===== src/rtl/ndp_pkg.sv =====
// rtl/ndp_pkg.sv - FSM state encoding and default operand/result widths for ndp_seq_ctrl
package ndp_pkg;

  typedef enum logic [2:0] {
    S_IDLE,
    S_CLR,
    S_STREAM,
    S_DRAIN,
    S_FIN
  } state_t;

  localparam int DEF_WIDTH      = 16;
  localparam int DEF_ARR_WIDTH  = 2;
  localparam int DEF_ARR_HEIGHT = 2;
  localparam int DEF_SYS_WIDTH  = 1;
  localparam int DEF_SYS_HEIGHT = 1;

  localparam int A_W = DEF_ARR_HEIGHT * DEF_SYS_HEIGHT * DEF_WIDTH;
  localparam int B_W = DEF_ARR_WIDTH * DEF_SYS_WIDTH * DEF_WIDTH;
  localparam int C_W = DEF_ARR_WIDTH * DEF_ARR_HEIGHT * DEF_SYS_WIDTH * DEF_SYS_HEIGHT * DEF_WIDTH;

endpackage


===== src/rtl/ndp_seq_wdog.sv =====
// rtl/ndp_seq_wdog.sv - DRAIN-phase watchdog, counts enabled cycles and flags the last one before LIMIT
module ndp_seq_wdog #(
  parameter int LIMIT = 4096
) (
  input  logic clk,
  input  logic reset,
  input  logic en,
  output logic expired
);

  localparam int CW = $clog2(LIMIT + 1);

  logic [CW-1:0] cnt_q, cnt_d;

  always_comb begin
    cnt_d = en ? cnt_q + 1'b1 : '0;
  end

  // Asserted in the LIMIT-th enabled cycle so the FSM leaves exactly LIMIT cycles after entry.
  assign expired = en && (cnt_q == CW'(LIMIT - 1));

  always_ff @(posedge clk) begin
    if (reset) cnt_q <= '0;
    else       cnt_q <= cnt_d;
  end

endmodule


===== src/rtl/ndp_seq_ctrl.sv =====
// rtl/ndp_seq_ctrl.sv - sequencer streaming operand vectors from memory into an NDPUnit and capturing its result
// Optional DRAIN watchdog enabled by defining NDP_SEQ_TIMEOUT_EN.
module ndp_seq_ctrl
  import ndp_pkg::*;
#(
  parameter int WIDTH       = DEF_WIDTH,
  parameter int ARR_WIDTH   = DEF_ARR_WIDTH,
  parameter int ARR_HEIGHT  = DEF_ARR_HEIGHT,
  parameter int SYS_WIDTH   = DEF_SYS_WIDTH,
  parameter int SYS_HEIGHT  = DEF_SYS_HEIGHT,
  parameter int ADDR_W      = 8,
  parameter int TIMEOUT_CYC = 4096
) (
  input  logic                                                   clk,
  input  logic                                                   reset,
  input  logic                                                   start,
  input  logic [ADDR_W-1:0]                                      k_len,
  input  logic [ADDR_W-1:0]                                      base_addr,
  input  logic [1:0]                                             simd_cfg,
  output logic                                                   busy,
  output logic                                                   done,
  output logic                                                   err,
  output logic                                                   mem_rd_en,
  output logic [ADDR_W-1:0]                                      mem_rd_addr,
  input  logic [ARR_HEIGHT*SYS_HEIGHT*WIDTH-1:0]                 mem_a,
  input  logic [ARR_WIDTH*SYS_WIDTH*WIDTH-1:0]                   mem_b,
  output logic                                                   ndp_reset,
  output logic [ARR_HEIGHT*SYS_HEIGHT*WIDTH-1:0]                 ndp_in_a,
  output logic [ARR_WIDTH*SYS_WIDTH*WIDTH-1:0]                   ndp_in_b,
  output logic                                                   ndp_in_done_flag,
  output logic [1:0]                                             ndp_simd,
  input  logic                                                   ndp_calc_done_flag,
  input  logic [ARR_WIDTH*ARR_HEIGHT*SYS_WIDTH*SYS_HEIGHT*WIDTH-1:0] ndp_out_c,
  output logic [ARR_WIDTH*ARR_HEIGHT*SYS_WIDTH*SYS_HEIGHT*WIDTH-1:0] result,
  output logic                                                   result_valid
);

  localparam int OPA_W = ARR_HEIGHT * SYS_HEIGHT * WIDTH;
  localparam int OPB_W = ARR_WIDTH * SYS_WIDTH * WIDTH;
  localparam int RES_W = ARR_WIDTH * ARR_HEIGHT * SYS_WIDTH * SYS_HEIGHT * WIDTH;

  state_t              state_q, state_d;
  logic                busy_q, busy_d, done_q, done_d, rv_q, rv_d;
  logic                rd_en_q, rd_en_d, rd_last_q, rd_last_d;
  logic [ADDR_W-1:0]   rd_addr_q, rd_addr_d, rd_left_q, rd_left_d;
  logic                data_vld_q, data_vld_d, last_vld_q, last_vld_d, in_last_q, in_last_d;
  logic [OPA_W-1:0]    in_a_q, in_a_d;
  logic [OPB_W-1:0]    in_b_q, in_b_d;
  logic                flag_q, flag_d, ndp_reset_q, ndp_reset_d;
  logic [1:0]          simd_q, simd_d;
  logic [RES_W-1:0]    result_q, result_d;

`ifdef NDP_SEQ_TIMEOUT_EN
  logic err_q, err_d, wdog_expired;

  ndp_seq_wdog #(
    .LIMIT(TIMEOUT_CYC)
  ) u_wdog (
    .clk    (clk),
    .reset  (reset),
    .en     (state_q == S_DRAIN),
    .expired(wdog_expired)
  );
`endif

  always_comb begin
    state_d     = state_q;
    busy_d      = busy_q;
    done_d      = 1'b0;
    rv_d        = 1'b0;
    rd_en_d     = 1'b0;
    rd_last_d   = 1'b0;
    rd_addr_d   = rd_addr_q;
    rd_left_d   = rd_left_q;
    flag_d      = flag_q;
    ndp_reset_d = 1'b0;
    simd_d      = simd_q;
    result_d    = result_q;
`ifdef NDP_SEQ_TIMEOUT_EN
    err_d       = 1'b0;
`endif
    // Three-stage operand pipe: read strobe -> memory data -> NDPUnit inputs.
    data_vld_d  = rd_en_q;
    last_vld_d  = rd_last_q;
    in_last_d   = last_vld_q;
    in_a_d      = data_vld_q ? mem_a : '0;
    in_b_d      = data_vld_q ? mem_b : '0;

    case (state_q)
      S_IDLE: begin
        if (start) begin
          busy_d = 1'b1;
          if (k_len != '0) begin
            state_d     = S_CLR;
            ndp_reset_d = 1'b1;
            rd_en_d     = 1'b1;
            rd_addr_d   = base_addr;
            rd_left_d   = k_len - 1'b1;
            rd_last_d   = (k_len == ADDR_W'(1));
            simd_d      = simd_cfg;
          end else begin
            state_d = S_FIN;
            done_d  = 1'b1;
          end
        end
      end
      S_CLR, S_STREAM: begin
        if (state_q == S_CLR) state_d = S_STREAM;
        if (rd_left_q != '0) begin
          rd_en_d   = 1'b1;
          rd_addr_d = rd_addr_q + 1'b1;
          rd_left_d = rd_left_q - 1'b1;
          rd_last_d = (rd_left_q == ADDR_W'(1));
        end
        if (in_last_q) begin
          state_d = S_DRAIN;
          flag_d  = 1'b1;
        end
      end
      S_DRAIN: begin
        if (ndp_calc_done_flag) begin
          state_d  = S_FIN;
          done_d   = 1'b1;
          rv_d     = 1'b1;
          flag_d   = 1'b0;
          result_d = ndp_out_c;
        end
`ifdef NDP_SEQ_TIMEOUT_EN
        else if (wdog_expired) begin
          state_d = S_FIN;
          done_d  = 1'b1;
          flag_d  = 1'b0;
          err_d   = 1'b1;
        end
`endif
      end
      S_FIN: begin
        state_d = S_IDLE;
        busy_d  = 1'b0;
        simd_d  = 2'd0;
      end
      default: state_d = S_IDLE;
    endcase
  end

  always_ff @(posedge clk) begin
    if (reset) begin
      state_q     <= S_IDLE;
      busy_q      <= 1'b0;
      done_q      <= 1'b0;
      rv_q        <= 1'b0;
      rd_en_q     <= 1'b0;
      rd_last_q   <= 1'b0;
      rd_addr_q   <= '0;
      rd_left_q   <= '0;
      data_vld_q  <= 1'b0;
      last_vld_q  <= 1'b0;
      in_last_q   <= 1'b0;
      in_a_q      <= '0;
      in_b_q      <= '0;
      flag_q      <= 1'b0;
      ndp_reset_q <= 1'b0;
      simd_q      <= 2'd0;
      result_q    <= '0;
`ifdef NDP_SEQ_TIMEOUT_EN
      err_q       <= 1'b0;
`endif
    end else begin
      state_q     <= state_d;
      busy_q      <= busy_d;
      done_q      <= done_d;
      rv_q        <= rv_d;
      rd_en_q     <= rd_en_d;
      rd_last_q   <= rd_last_d;
      rd_addr_q   <= rd_addr_d;
      rd_left_q   <= rd_left_d;
      data_vld_q  <= data_vld_d;
      last_vld_q  <= last_vld_d;
      in_last_q   <= in_last_d;
      in_a_q      <= in_a_d;
      in_b_q      <= in_b_d;
      flag_q      <= flag_d;
      ndp_reset_q <= ndp_reset_d;
      simd_q      <= simd_d;
      result_q    <= result_d;
`ifdef NDP_SEQ_TIMEOUT_EN
      err_q       <= err_d;
`endif
    end
  end

  assign busy             = busy_q;
  assign done             = done_q;
  assign result_valid     = rv_q;
  assign mem_rd_en        = rd_en_q;
  assign mem_rd_addr      = rd_addr_q;
  assign ndp_in_a         = in_a_q;
  assign ndp_in_b         = in_b_q;
  assign ndp_in_done_flag = flag_q;
  assign ndp_simd         = simd_q;
  assign result           = result_q;
  // The NDPUnit is held in reset for as long as the sequencer itself is.
  assign ndp_reset        = ndp_reset_q | reset;
`ifdef NDP_SEQ_TIMEOUT_EN
  assign err              = err_q;
`else
  assign err              = 1'b0;
`endif

endmodule


===== config.mk =====
export PLATFORM = asap7
export DESIGN_NAME = ndp_seq_ctrl
export DESIGN_NICKNAME = d
export VERILOG_FILES = /design/src/rtl/ndp_pkg.sv /design/src/rtl/ndp_seq_wdog.sv /design/src/rtl/ndp_seq_ctrl.sv
export SDC_FILE = /design/constraint.sdc
export NUM_CORES = 1
export LEC_CHECK = 0
export BUFFER_PORTS_ARGS = -buffer_cell BUFx2_ASAP7_75t_R
export CAP_MARGIN = 15
export CORE_MARGIN = 1
export CORE_UTILIZATION = 46
export CORNER = BC
export CTS_BUF_LIST = BUFx2_ASAP7_75t_R BUFx4_ASAP7_75t_R BUFx8_ASAP7_75t_R
export DETAILED_ROUTE_END_ITERATION = 10
export GPL_TIMING_DRIVEN = 0
export PLACE_DENSITY = 0.92
export SLEW_MARGIN = 20
export SYNTH_ARGS = -nofsm -noshare
export SYNTH_HDL_FRONTEND = slang
export SYNTH_SLANG_ARGS = --single-unit

===== constraint.sdc =====
# times in ps, capacitances in fF
create_clock -name clk -period 230 [get_ports clk]
set_clock_uncertainty 20 [all_clocks]
set_input_delay 34.5 -clock clk [delete_from_list [all_inputs] [get_ports clk]]
set_output_delay 34.5 -clock clk [all_outputs]
set_load 1 [all_outputs]

Word level (Yosys, flattened, before mapping)
Cells that the tools add are included.

Latch bits: 0. Memories: 0. Memory bits (writable): 0. ROM bits: 0. Logic and storage cells: 86. Input port bits: 150. Bits in registers: 159.

$add $sub $neg: 3. Multiplexer cells: 34. Eq/ne operators: 12. Multipliers: 0. Order comparisons: 0. Shift operators: 0. Divide/modulo/power cells: 0. Bitwise operators: 4. Reduce and logical (&&, ||, !) cells: 16.

Operator list (count): 2-to-1 mux 8 bit (6); one-hot mux 8 bit (2 select lines) (2); equality test 8 x 1 -> 1 bit, second input constant (2); nonzero test 8 bit (2); subtractor 8 x 1 -> 8 bit, second input constant (2); 2-to-1 mux 3 bit (5); 2-to-1 mux 1 bit (12); != test 2 bit, second input constant (5); one-hot mux 1 bit (2 select lines) (5); one-hot mux 3 bit (3 select lines) (1); AND reduction 3 bit (3); adder 8 x 1 -> 8 bit, second input constant (1); OR reduction 2 bit (4); equality test 3 x 2 -> 1 bit, second input constant (2); nonzero test 2 bit (3); 2-to-1 mux 2 bit (2); one-hot mux 2 bit (2 select lines) (1); AND reduction 2 bit (2); AND reduction 4 bit (1); equality test 3 x 1 -> 1 bit, second input constant (1); equality test 3 bit, second input constant (1); zero test 3 bit (1); != test 3 bit, second input constant (1); NOT 1 bit (3); bitwise OR 1 bit (1).

Logic depth before layout (Yosys ltp)
Gate-level depths: netlist (run 1).

Depth after elaboration: 4. Depth in mapped cells: 8.

Worst setup path after synthesis (run 1)
OpenSTA, ideal clock, no wires.

Kind: reg-to-reg. Start: register state_q[1]. End: register rd_left_q[5]. Period minus slack after synthesis: 219.9 ps. Library setup time: 6.9 ps. Required time: 203.1 ps. Setup slack: 10.1 ps. Stages on the path, launching flop included: 8. Data arrival time: 193.0 ps. Cells stage by stage: DFFHQNx1 BUFx2 XOR2x2 AND2x2 AO32x1 BUFx6f OA211x2 OA21x2.

Word-level cells in the longest chain between the ends: 4. Elaborated cells between the ends (all ways): 10. Classes of those cells: 5 x eq/ne; 1 x mux; 4 x reduce/logical.

Ends and longest elaborated chain: start, declared (RTL line ndp_seq_ctrl.sv:42) `state_t state_q, state_d;`; start signal, assigned (RTL line ndp_seq_ctrl.sv:169) `state_q <= state_d;`; equality test 3 x 1 -> 1 bit or equality test 3 x 2 -> 1 bit (tied branches) (RTL line ndp_seq_ctrl.sv:89) `case (state_q)`; OR reduction 2 bit (RTL line ndp_seq_ctrl.sv:89); != test 2 bit (no source line) or nonzero test 2 bit (tied branches); AND reduction 4 bit (no source line); end signal, assigned (RTL line ndp_seq_ctrl.sv:176) `rd_left_q <= rd_left_d;`; end, declared (RTL line ndp_seq_ctrl.sv:45) `logic [ADDR_W-1:0] rd_addr_q, rd_addr_d, rd_left_q, rd_left_d;`.

Several ways; a longest one is shown, not always the timed one. A chain may end at the register's enable or synchronous reset.

Worst setup path after layout (run 1)
Start: register state_q[2]. End: register result_q[46] (netlist: result[46]).

Word-level cells in the longest chain between the ends: 2.

Ends and longest elaborated chain: equality test 3 x 2 -> 1 bit (RTL line ndp_seq_ctrl.sv:89); AND reduction 2 bit (no source line); end signal, assigned (RTL line ndp_seq_ctrl.sv:185) `result_q <= result_d;`; end, declared (RTL line ndp_seq_ctrl.sv:51) `logic [RES_W-1:0] result_q, result_d;`.

Every way passes these cells.

==> metrics.sh, run 1 <==
RUN_STATUS='complete, but fails checks'
VIOLATIONS='setup timing'
GROUTE.USAGE.OVERALL=0.135
FINALSETUPVIOLATIONS=3
WORSTSETUPPATHTYPE='reg -> reg'
FP.DIEW_UM=16.0
VIA_TOTAL_AFTER_DETAILED_ROUTING=10095
GRT_UTIL_M2=0.277
PERIOD_SHARE=1.01
TRITONCTS.NUM_BUFFERS=17
HOLDCRITPATHCLASS='in -> reg'
VIAS_IN_THE_FIRST_GLOBAL_ROUTE=8274
GR_UTIL_M3=0.269
ANTENNA_CELLS=0
CTS-ROOT-TO-SINK-BUFFERS=2
YS_SEQ_AREA_FRAC=0.515
DP_SLACK_PS=-4.62
NETS=1588
TIMING.MAX_SLEW.REL_SLACK=0.810
LARGEST_CELLS_BY_AREA_AFTER_SYNTHESIS='DFFHQNx1_ASAP7_75t_R (51%), OA211x2_ASAP7_75t_R (8.9%), INVx1_ASAP7_75t_R (7.7%)'
WIRE_LENGTH_OF_THE_FIRST_GLOBAL_ROUTING_PASS_UM=4380
SETUP.WORST_PATH.END_CLASS='register'
POWER.DENSITY_mW_PER_MM2=21100
SYNTHDOMINANTCELLAREASHARE=0.515
SYN_AREA_PER_CELL_UM2=0.129
GRT_BUSIEST_LAYER='M2'
DIE_H_UM=16.0
M4_USAGE=0.0690
MAX_SLEW.WORST_PIN.SLEW_PS=61.0
DETAILEDROUTE.FIRSTPASSITERATIONCOUNT=4
LAYOUT-AREA-OVERHEAD-VS-SYNTH_PCT=67.1
SYN_NETS=848
SYNTH_TOP_AREA_CELL='DFFHQNx1_ASAP7_75t_R'
DRTITER0DRC=253
FINAL.MIN_CLOCK_PERIOD_PS=231
PEAKVDDDROP_V=0.00789
PLACEDCELLCOUNT=1091
SYNTHCELLS=698
WIRE_PER_INST_UM=2.35
MAXCAPVIOLATIONS=0
LAYOUT_CELL_SHARE_WITH_DRIVE_STRENGTH_BEYOND_1=0.664
DRC=0
TRITONCTS='done'
FINALNONFILLERCELLS=1553
INITIAL_CELL_DENSITY_OF_THE_CORE=0.470
ROOT_BUFFER_MASTER='BUFx4_ASAP7_75t_R'
NUMBER_OF_NETS_STILL_FAILING_ANTENNA_CHECKS_AFTER_ROUTING=0
FLOORPLAN.ROWS=51
YS_WARN_COUNT=1
CRITPATHARRIVALTIME_PS=261
SETUP_WS_PS=-1.45
GRT_START_MAX_NET_PINS=17
CTS.HTREE.LEVELS=4
DIE-AREA_UM2=256
WORST_EP_REQUIRED_TIME_PS=260
LEAKAGE_nW=97.0
NUMCLOCKSINKS=159
BOUNDARYPINS=295
FP.COREAREA_UM2=192
PLACE.PORT_BUFFERS=291
SYNTH.CELL_AREA_UM2=90.1
WORST_SKEW_PAIR.LATE_LATENCY_PS=59
FMAXACHIEVABLE_MHz=4320
MAXSLEWVIOLCOUNT=0
WORST-PATH-MAX-FANOUT=10
CP_LAUNCH_TYPE='register'
SYNTH-SEQ-CELLS=159
POST_SYNTH_NUM_CELL_TYPES=29
DP_HPWL_UM=1790
DRT-TOTAL-WL_UM=3650
GLOBALROUTEOVERFLOWTOTAL=0
VIAS_PER_CELL=6.50
HOLD_VIOLATIONS=0
CLKSLEWWORSTSETUPHOLDPATHS_PS=15
PLACE_CONGESTION=0.566
N_FILL_CELL=632
power by group:
| group | leakage [nW] | switching (mW) | total, mW | internal (mW) |
|---|---|---|---|---|
| registers | 26.2 | 0.0865 | 1.31 | 1.22 |
| clock network | 3.73 | 0.462 | 0.855 | 0.393 |
| logic | 67.1 | 0.457 | 1.01 | 0.556 |
layer usage:
| metal | vias up | wire length [um] |
|---|---|---|
| M7 | - | 0 |
| M6 | 0 | 0 |
| M5 | 0 | 200 |
| M4 | 187 | 544 |
| M3 | 1083 | 1820 |
| M2 | 5160 | 1080 |
| M1 | 3665 | - |
critical path, cell delays in order, from the launching register on:
cell,delay (ps)
DFFHQNx2_ASAP7_75t_R,50
INVx1_ASAP7_75t_R,9
OR4x1_ASAP7_75t_R,35
BUFx2_ASAP7_75t_R,28
BUFx3_ASAP7_75t_R,28
NAND2x1_ASAP7_75t_R,11
OA211x2_ASAP7_75t_R,20
BUFx2_ASAP7_75t_R,13
state kept, by name (all words and copies together) (netlist names), 2 cells and up:
signal       flops
result          64
mem_rd_addr      8
state_q          3
ndp_in_b        32
rd_left_q        8
ndp_simd         2
ndp_in_a        32
metrics by stage:
step                setup TNS, ps  power (mW)  hold slack (ps)  cell area (um2)   util
finish                      -2.63        3.18             2.30              150  0.784
global route                -42.8        3.24            0.713              150  0.784
CTS                             0        3.02            -26.5              135  0.706
detailed placement          -20.2        2.13             13.4              114  0.596
global placement            -20.6        2.12             13.0              114  0.596
floorplan                       0        1.92             12.8             90.1      -
synth_stat cells:
cell and count:
AO221x1_ASAP7_75t_R 1, XNOR2x2_ASAP7_75t_R 3, XOR2x2_ASAP7_75t_R 1, INVx1_ASAP7_75t_R 158
BUFx3_ASAP7_75t_R 2, AOI22x1_ASAP7_75t_R 1, NAND2x1_ASAP7_75t_R 73, AOI221x1_ASAP7_75t_R 1
AND3x1_ASAP7_75t_R 12, AOI21x1_ASAP7_75t_R 8, OA22x2_ASAP7_75t_R 1, AO32x1_ASAP7_75t_R 12
AND2x2_ASAP7_75t_R 71, AO22x1_ASAP7_75t_R 3, DFFHQNx1_ASAP7_75t_R 159, OR2x2_ASAP7_75t_R 7
OR5x1_ASAP7_75t_R 4, AND4x1_ASAP7_75t_R 4, BUFx6f_ASAP7_75t_R 2, OR3x1_ASAP7_75t_R 5
NOR2x1_ASAP7_75t_R 17, OA211x2_ASAP7_75t_R 69, OR4x1_ASAP7_75t_R 3, BUFx2_ASAP7_75t_R 39
AOI211x1_ASAP7_75t_R 1, OA21x2_ASAP7_75t_R 14, OAI21x1_ASAP7_75t_R 5, AO21x1_ASAP7_75t_R 21
TIELOx1_ASAP7_75t_R 1
cells by family (layout without fill, tap and decap cells):
family | count (synthesis) | count (layout) | share of synthesized area
simple gates | 196 | 196 | 0.193
xor+xnor | 4 | 4 | 0.00712
compound gates | 137 | 137 | 0.171
buf+inv | 201 | 954 | 0.113
flops | 159 | 159 | 0.515
other cells | 1 | 1 | 0.000486
final timing paths:
path	to	startpoint	cells after the start	slack (ps)
setup reg to reg	result[46]	state_q[2]	7	-1
setup / recovery	result[46]	state_q[2]	7	-1
hold / removal	rd_left_q[2]	k_len[2]	5	2
hold reg to reg	in_last_q	in_last_d	1	12
placed cells by master (no fill, tap or decap), types with 2 or more instances in the layout:
cell type             count
BUFx2_ASAP7_75t_R       755
INVx1_ASAP7_75t_R       158
DFFHQNx1_ASAP7_75t_R    158
NAND2x1_ASAP7_75t_R      73
AND2x2_ASAP7_75t_R       70
OA211x2_ASAP7_75t_R      69
AO21x1_ASAP7_75t_R       21
NOR2x1_ASAP7_75t_R       17
BUFx8_ASAP7_75t_R        17
OA21x2_ASAP7_75t_R       14
AO32x1_ASAP7_75t_R       12
AND3x1_ASAP7_75t_R       12
AOI21x1_ASAP7_75t_R       8
BUFx3_ASAP7_75t_R         7
OR2x2_ASAP7_75t_R         7
OR3x1_ASAP7_75t_R         5
OAI21x1_ASAP7_75t_R       5
OR5x1_ASAP7_75t_R         4
AND4x1_ASAP7_75t_R        4
INVx4_ASAP7_75t_R         4
BUFx6f_ASAP7_75t_R        3
OR4x1_ASAP7_75t_R         3
AO22x1_ASAP7_75t_R        3
XNOR2x2_ASAP7_75t_R       3
INVx5_ASAP7_75t_R         3
INVx3_ASAP7_75t_R         2
INVx6_ASAP7_75t_R         2
area by class of cell:
| cell class | instances | area, um2 | share of cell area |
|---|---|---|---|
| tie cells | 1 | 0.0437 | 0.000291 |
| plain buffers | 43 | 3.41 | 0.0227 |
| well taps | 102 | 2.97 | 0.0198 |
| clock buffers | 19 | 3.15 | 0.0209 |
| repair buffers | 721 | 52.6 | 0.350 |
| clock inverters | 13 | 1.50 | 0.00998 |
| flip-flops and latches | 159 | 46.4 | 0.308 |
| multi-input cells | 337 | 33.5 | 0.223 |
| inverters | 158 | 6.91 | 0.0459 |
repair_timing:
| item | CTS | global route |
|---|---|---|
| hold buffers | 225 | 202 |
| resized for setup | 1 | 5 |
| endpoints found under the hold margin | 146 | 74 |
| setup endpoints to repair | 3 | 11 |
| pin swaps | 0 | 2 |
| setup buffers | 0 | 3 |
No activity file was read; power rests on OpenSTA's default activity.
==> run 2: changes to the inputs <==
--- a/config.mk
+++ b/config.mk
@@ -14,6 +14,7 @@
 export DETAILED_ROUTE_END_ITERATION = 10
 export GPL_TIMING_DRIVEN = 0
 export PLACE_DENSITY = 0.92
+export REMOVE_ABC_BUFFERS = 1
 export SLEW_MARGIN = 20
 export SYNTH_ARGS = -nofsm -noshare
 export SYNTH_HDL_FRONTEND = slang
==> run 2 against run 1 <==
Effect of this change:
- the flow now finishes without violations
- hold slack gained 0.89 ps
- critical path type unchanged
- clock power increased by 9.1%
- critical path depth decreased by 2
- largest power group unchanged
- routed wire length down 9.1%
- first-iteration DRC count fell by 30%
- cell area is 0.98% higher
- largest cell class unchanged
==> metrics.sh, run 2 (same netlist as run 1, synthesis figures left out) <==
RUN_STATUS='complete, no violations'
SETUP.WORST_PATH.END_CLASS='register'
WORST_SKEW_PAIR.LATE_LATENCY_PS=58  # about the same
FIN_HOLD_WS_PS=3.19  # +0.891 ps
WORST_EP_REQUIRED_TIME_PS=264  # +4 ps
CRITPATHARRIVALTIME_PS=263  # +2 ps
CTS-ROOT-TO-SINK-BUFFERS=2  # unchanged
LAYOUT-AREA-OVERHEAD-VS-SYNTH_PCT=68.7
LEADING_CELL_TYPE_IN_THE_LAYOUT_FILL_AND_TAPS_EXCLUDED='BUFx2_ASAP7_75t_R'
ROOT_BUFFER_MASTER='BUFx4_ASAP7_75t_R'
FINALNONFILLERCELLS=1530  # -1.5%
LAYOUT_COMMON_CELLS='BUFx2_ASAP7_75t_R (723), INVx1_ASAP7_75t_R (157), DFFHQNx1_ASAP7_75t_R (156)'
DIE_H_UM=16.0  # unchanged
NETS=1565  # -1.4%
PEAKVDDDROP_V=0.00903  # +14%
REG_TO_REG_CRITICAL_PATH_ENDPOINT='result[20]'
DETAILEDROUTE.FIRSTPASSITERATIONCOUNT=4  # unchanged
WORSTSETUPPATHTYPE='reg -> reg'
PERIOD_SHARE=0.998  # -0.00804
FLOORPLAN.ROWS=51  # unchanged
TIMING.MAX_SLEW.REL_SLACK=0.509  # -0.301
GROUTE.USAGE.OVERALL=0.125  # -0.00983
DRC=0  # unchanged
GRT_START_MAX_NET_PINS=65  # +48
VIA_TOTAL_AFTER_DETAILED_ROUTING=9616  # -4.7%
TIMING.REG2REG.SETUP_SLACK_PS=0.4  # +2 ps
FINAL.MIN_CLOCK_PERIOD_PS=230  # -1.85 ps
CRIT_START='state_q[0]'
WIRE_LENGTH_OF_THE_FIRST_GLOBAL_ROUTING_PASS_UM=4080  # -6.8%
INITIAL_CELL_DENSITY_OF_THE_CORE=0.470  # unchanged
MAX_SLEW.WORST_PIN.SLEW_PS=157  # +96.3 ps
DRTITER0DRC=177  # -30%
MAXSLEWVIOLCOUNT=0  # unchanged
NUMBER_OF_NETS_STILL_FAILING_ANTENNA_CHECKS_AFTER_ROUTING=0  # unchanged
MAXCAPVIOLATIONS=0  # unchanged
VIAS_PER_CELL=6.28  # -3.3%
TRITONCTS.NUM_BUFFERS=17  # unchanged
WORST_R2R_PATH_DEPTH=5  # -2
VIAS_IN_THE_FIRST_GLOBAL_ROUTE=8103  # -2.1%
HOLDCRITPATHCLASS='in -> reg'
POWER.DENSITY_mW_PER_MM2=21300  # +0.69%
NUMCLOCKSINKS=159  # unchanged
WIRE_PER_INST_UM=2.17  # -7.7%
LARGEST_REGISTER_FF_COUNT=64  # unchanged
PLACEDCELLCOUNT=1055  # -3.3%
CTS.HTREE.LEVELS=4  # unchanged
ANTENNA_CELLS=0  # unchanged
WORST-PATH-MAX-FANOUT=37  # +27
N_FILL_CELL=711  # +13%
PLACE_CONGESTION=0.555  # -1.9%
TRITONCTS='done'
FINALSETUPVIOLATIONS=0  # -3
CLKSLEWWORSTSETUPHOLDPATHS_PS=17  # +2 ps
PLACE.PORT_BUFFERS=293  # +0.69%
FMAXACHIEVABLE_MHz=4360  # +0.81%
SETUP_WS_PS=0.398  # +1.85 ps
R2R-START='state_q[0]'
POST-ROUTE-UTIL=0.792  # +0.00768
DP_SLACK_PS=-63.2  # -58.6 ps
HOLD_VIOLATIONS=0  # unchanged
FIN_SETUP_TNS_PS=0  # +2.63 ps
DRT-TOTAL-WL_UM=3320  # -9.1%
CRITICAL_PATH.ENDPOINT='result[20]'
GLOBALROUTEOVERFLOWTOTAL=0  # unchanged
BOUNDARYPINS=295  # unchanged
FP.COREAREA_UM2=192  # unchanged
DIE-AREA_UM2=256  # unchanged
FP.DIEW_UM=16.0  # unchanged
LAYOUT_CELL_SHARE_WITH_DRIVE_STRENGTH_BEYOND_1=0.662  # -0.00122
CP_LAUNCH_TYPE='register'
LEAKAGE_nW=99.2  # +2.3%
DP_HPWL_UM=1570  # -13%
run 2: how the worst min path moves through the flow:
stage / slack, ps / end / startpoint / cells past startpoint
2_1_floorplan: 9 / mem_rd_addr[2] / reset / 1
3_5_place_dp: 13 / in_last_d / last_vld_d / 1
4_1_cts: -27 / result[50] / ndp_out_c[50] / 2
6_report: 3 / ndp_in_a[23] / mem_a[23] / 5
3_3_place_gp: 13 / in_last_d / last_vld_d / 1
5_1_grt: 0.03 / ndp_in_b[3] / mem_b[3] / 5
run 2: worst max-delay path, stage by stage (launching register included):
cell and delay, ps:
DFFHQNx2_ASAP7_75t_R 53, OR4x2_ASAP7_75t_R 46, BUFx16f_ASAP7_75t_R 25, BUFx16f_ASAP7_75t_R 23, OA211x2_ASAP7_75t_R 30, BUFx2_ASAP7_75t_R 15
run 2: per-stage QoR:
step	power [mW]	instance area [um2]
final	3.23	152
after global routing	3.30	152
after CTS	3.09	136
after detailed placement	2.09	113
after global placement	2.11	111
after floorplan	1.91	86.8
run 2: per-layer routing:
layer,vias up,GRT usage,wire length [um]
M7,-,0,0
M6,0,0,0
M5,2,0.0644,316
M4,257,0.0414,379
M3,943,0.276,1730
M2,4787,0.227,894
M1,3627,-,-
run 2: layout make-up:
| cell class | instances | area, um2 | share of cell area |
|---|---|---|---|
| clock buffer | 18 | 3.08 | 0.0202 |
| multi-input combinational | 339 | 33.9 | 0.223 |
| timing repair buffer | 739 | 55.3 | 0.364 |
| tie | 1 | 0.0437 | 0.000288 |
| clock inverter | 14 | 3.28 | 0.0216 |
| sequential | 159 | 46.4 | 0.305 |
| tap | 102 | 2.97 | 0.0196 |
| inverter | 158 | 6.94 | 0.0457 |
run 2: timing repair:
item,CTS,global route
cloned,2,0
pin swaps,3,0
hold buffers,220,210
resized for setup,8,0
endpoints found under the setup margin,50,33
setup buffers,4,7
hold endpoints to repair,150,88
run 2: power by group:
group          leakage [nW]  switching, mW  internal, mW
logic                  68.6          0.437         0.546
clock network          4.33          0.518         0.415
registers              26.2         0.0901          1.22
==> run 3: changes to the inputs <==
--- a/config.mk
+++ b/config.mk
@@ -7,7 +7,7 @@
 export LEC_CHECK = 0
 export BUFFER_PORTS_ARGS = -buffer_cell BUFx2_ASAP7_75t_R
 export CAP_MARGIN = 15
-export CORE_MARGIN = 1
+export CORE_MARGIN = 1.5
 export CORE_UTILIZATION = 46
 export CORNER = BC
 export CTS_BUF_LIST = BUFx2_ASAP7_75t_R BUFx4_ASAP7_75t_R BUFx8_ASAP7_75t_R
==> run 3 against run 2 <==
Effect of this change:
- register-to-register slack hardly changed
- sequential power hardly changed
- clock power is 3.3% lower
- count of clock-buffer cells in the layout stayed put
- final cell count is 0.52% lower
- combinational power is 0.6% lower
- hold slack worse by 0.24 ps
- first-iteration DRC count stayed put
- cell area is 0.51% lower
==> metrics.sh, run 3 (same netlist as run 1, synthesis figures left out) <==
PLACEDCELLCOUNT=1055  # unchanged
MAXSLEWVIOLCOUNT=0  # unchanged
R2R-START='state_q[2]'
CLKSLEWWORSTSETUPHOLDPATHS_PS=17  # about the same
RUN_STATUS='complete, no violations'
GR_UTIL_M3=0.266  # -0.0105
TIMING.REG2REG.SETUP_SLACK_PS=2  # about the same
WORST_SKEW_PAIR.LATE_LATENCY_PS=59  # about the same
FINALNONFILLERCELLS=1522  # -0.52%
NUMBER_OF_NETS_STILL_FAILING_ANTENNA_CHECKS_AFTER_ROUTING=0  # unchanged
FIN_AREA_UM2=151  # -0.51%
CRITPATHARRIVALTIME_PS=258  # -6 ps
DIE-AREA_UM2=289  # +13%
WHS_PATH_DEPTH=5  # unchanged
CRIT_SLOWEST_CELL='DFFHQNx2_ASAP7_75t_R'
PLACE_CONGESTION=0.566  # +2.0%
LAYOUT-AREA-OVERHEAD-VS-SYNTH_PCT=67.8
ANTENNA_CELLS=0  # unchanged
DP_SLACK_PS=-62.2  # +1.08 ps
PERIOD_SHARE=0.993  # -0.00531
LAYOUT_CELL_SHARE_WITH_DRIVE_STRENGTH_BEYOND_1=0.660  # -0.00261
NUMCLOCKSINKS=159  # unchanged
TIMING.CRITICAL_PATH.MAX_DELAY_FAMILY='buffers and inverters'
CRIT_PATH_BUF_INV_COUNT=3  # unchanged
GROUTE.USAGE.OVERALL=0.122  # -0.00360
CRITICAL_PATH.ENDPOINT='result[51]'
LAYOUT_COMMON_CELLS='BUFx2_ASAP7_75t_R (718), INVx1_ASAP7_75t_R (157), DFFHQNx1_ASAP7_75t_R (156)'
GLOBALROUTEOVERFLOWTOTAL=0  # unchanged
CRITICAL_PATH_DEPTH=6  # +1
LEAKAGE_nW=98.5  # -0.70%
FMAXACHIEVABLE_MHz=4380  # +0.54%
HOLDCRITPATHCLASS='in -> reg'
CP_LAUNCH_TYPE='register'
BOUNDARYPINS=295  # unchanged
INITIAL_CELL_DENSITY_OF_THE_CORE=0.470  # unchanged
WORSTSETUPPATHTYPE='reg -> reg'
LARGEST_REGISTER_FF_COUNT=64  # unchanged
DETAILEDROUTE.FIRSTPASSITERATIONCOUNT=4  # unchanged
VIA_TOTAL_AFTER_DETAILED_ROUTING=9757  # +1.5%
GRT_BUSIEST_LAYER='M3'
CRIT_PATH_CELL_TRACE='INVx1, OR4x2, BUFx16f, BUFx16f, NAND2x1, OA211x2'
DETAILED_PLACE.AREA_UM2=113  # unchanged
MAXCAPVIOLATIONS=0  # unchanged
NETS=1557  # -0.51%
TRITONCTS.NUM_BUFFERS=17  # unchanged
VIAS_PER_CELL=6.41  # +2.0%
DRTITER0DRC=177  # unchanged
CPPEAKSTAGEDELAY_PS=44  # -9 ps
DRC=0  # unchanged
ROOT_BUFFER_MASTER='BUFx4_ASAP7_75t_R'
WIRE_LENGTH_OF_THE_FIRST_GLOBAL_ROUTING_PASS_UM=4350  # +6.5%
SETUP.WORST_PATH.END_CLASS='register'
FLOORPLAN.ROWS=51  # unchanged
PLACE.PORT_BUFFERS=293  # unchanged
GRT_SETUP_UNREPAIRED='false'
POWER.DENSITY_mW_PER_MM2=21100  # -0.71%
PEAKVDDDROP_V=0.00791  # -12%
FINAL.MIN_CLOCK_PERIOD_PS=228  # -1.22 ps
TIMING.MAX_SLEW.REL_SLACK=0.492  # -0.0165
REG_TO_REG_CRITICAL_PATH_ENDPOINT='result[51]'
FIN_HOLD_WS_PS=2.95  # -0.241 ps
WORST_EP_REQUIRED_TIME_PS=259  # -4 ps
MAX_SLEW.WORST_PIN.SLEW_PS=163  # +5.28 ps
TRITONCTS='done'
HOLD_VIOLATIONS=0  # unchanged
FP.DIEW_UM=17.0  # +6.3%
CTS.HTREE.LEVELS=4  # unchanged
WORST-PATH-MAX-FANOUT=30  # -19%
VIAS_IN_THE_FIRST_GLOBAL_ROUTE=8316  # +2.6%
M4_USAGE=0.0447  # +0.00323
N_FILL_CELL=684  # -3.8%
SEQUENTIAL_CELL_AREA_UM2=46.4  # unchanged
DIE_H_UM=17.0  # +6.3%
LEADING_CELL_TYPE_IN_THE_LAYOUT_FILL_AND_TAPS_EXCLUDED='BUFx2_ASAP7_75t_R'
DRT-TOTAL-WL_UM=3560  # +7.1%
MULTI_INPUT_AREA_UM2=33.9  # about the same
CTS-ROOT-TO-SINK-BUFFERS=2  # unchanged
FP.COREAREA_UM2=192  # unchanged
GRT_UTIL_M2=0.207  # -0.0202
WIRE_PER_INST_UM=2.34  # +7.7%
DP_HPWL_UM=1730  # +11%
WORST_R2R_PATH_DEPTH=6  # +1
GRT_START_MAX_NET_PINS=65  # unchanged
DESIGN_POWER_TOTAL_mW=3.19  # -1.2%
CRIT_START='state_q[2]'
SETUP_WS_PS=1.62  # +1.22 ps
WORST_PATH_MOST_REPEATED_CELL='BUFx16f_ASAP7_75t_R'
FINALSETUPVIOLATIONS=0  # unchanged
[run 3: changes by cell type in the layout (fill, tap and decap cells not counted), sizes merged]
cell,delta
BUF,-8
[run 3: worst reg2reg max path, delay by kind of cell, from the launching register on]
family                 cells  stage delay, ps
and+or+nand+nor            2              56
AOI/OAI and AO/OA          1              22
buffers and inverters      3              77
DFF                        1              44
[run 3: repair_timing]
item	4_1_cts	5_1_grt
hold endpoints to repair	150	81
cloned	1	2
hold buffers	222	203
setup buffers	7	0
pin swaps	1	1
endpoints found under the setup margin	54	3
gates resized for setup	6	2
[run 3: how the worst min path moves through the flow]
stage	startpoint	end
after CTS	ndp_out_c[16]	result[16]
after floorplan	reset	mem_rd_addr[2]
after global routing	mem_a[30]	ndp_in_a[30]
final	mem_a[19]	ndp_in_a[19]
after detailed placement	in_last_d	in_last_q
after global placement	last_vld_d	in_last_d
[run 3: report_power, final]
| group | internal (mW) | switching, mW |
|---|---|---|
| clock network | 0.405 | 0.497 |
| logic | 0.534 | 0.443 |
| registers | 1.22 | 0.0885 |
| total | 2.16 | 1.03 |
[run 3: area by class of cell]
class,instances,area share
tie,1,0.000289
timing repair buffer,731,0.362
clock buffer,18,0.0203
multi-input combinational,339,0.224
sequential,159,0.307
clock inverter,14,0.0204
inverter,158,0.0459
tap,102,0.0197
[run 3: per-stage QoR]
stage               utilization  setup TNS (ps)
finish                    0.788               0
global route              0.788               0
CTS                       0.709               0
detailed placement        0.588           -1577
global placement          0.579          -26579
floorplan                     -          -16629
[run 3: routing by layer]
| metal | wire length, um | vias to the layer above |
|---|---|---|
| M7 | 4 | - |
| M6 | 2 | 4 |
| M5 | 375 | 6 |
| M4 | 409 | 312 |
| M3 | 1860 | 911 |
| M2 | 907 | 4913 |
| M1 | - | 3611 |
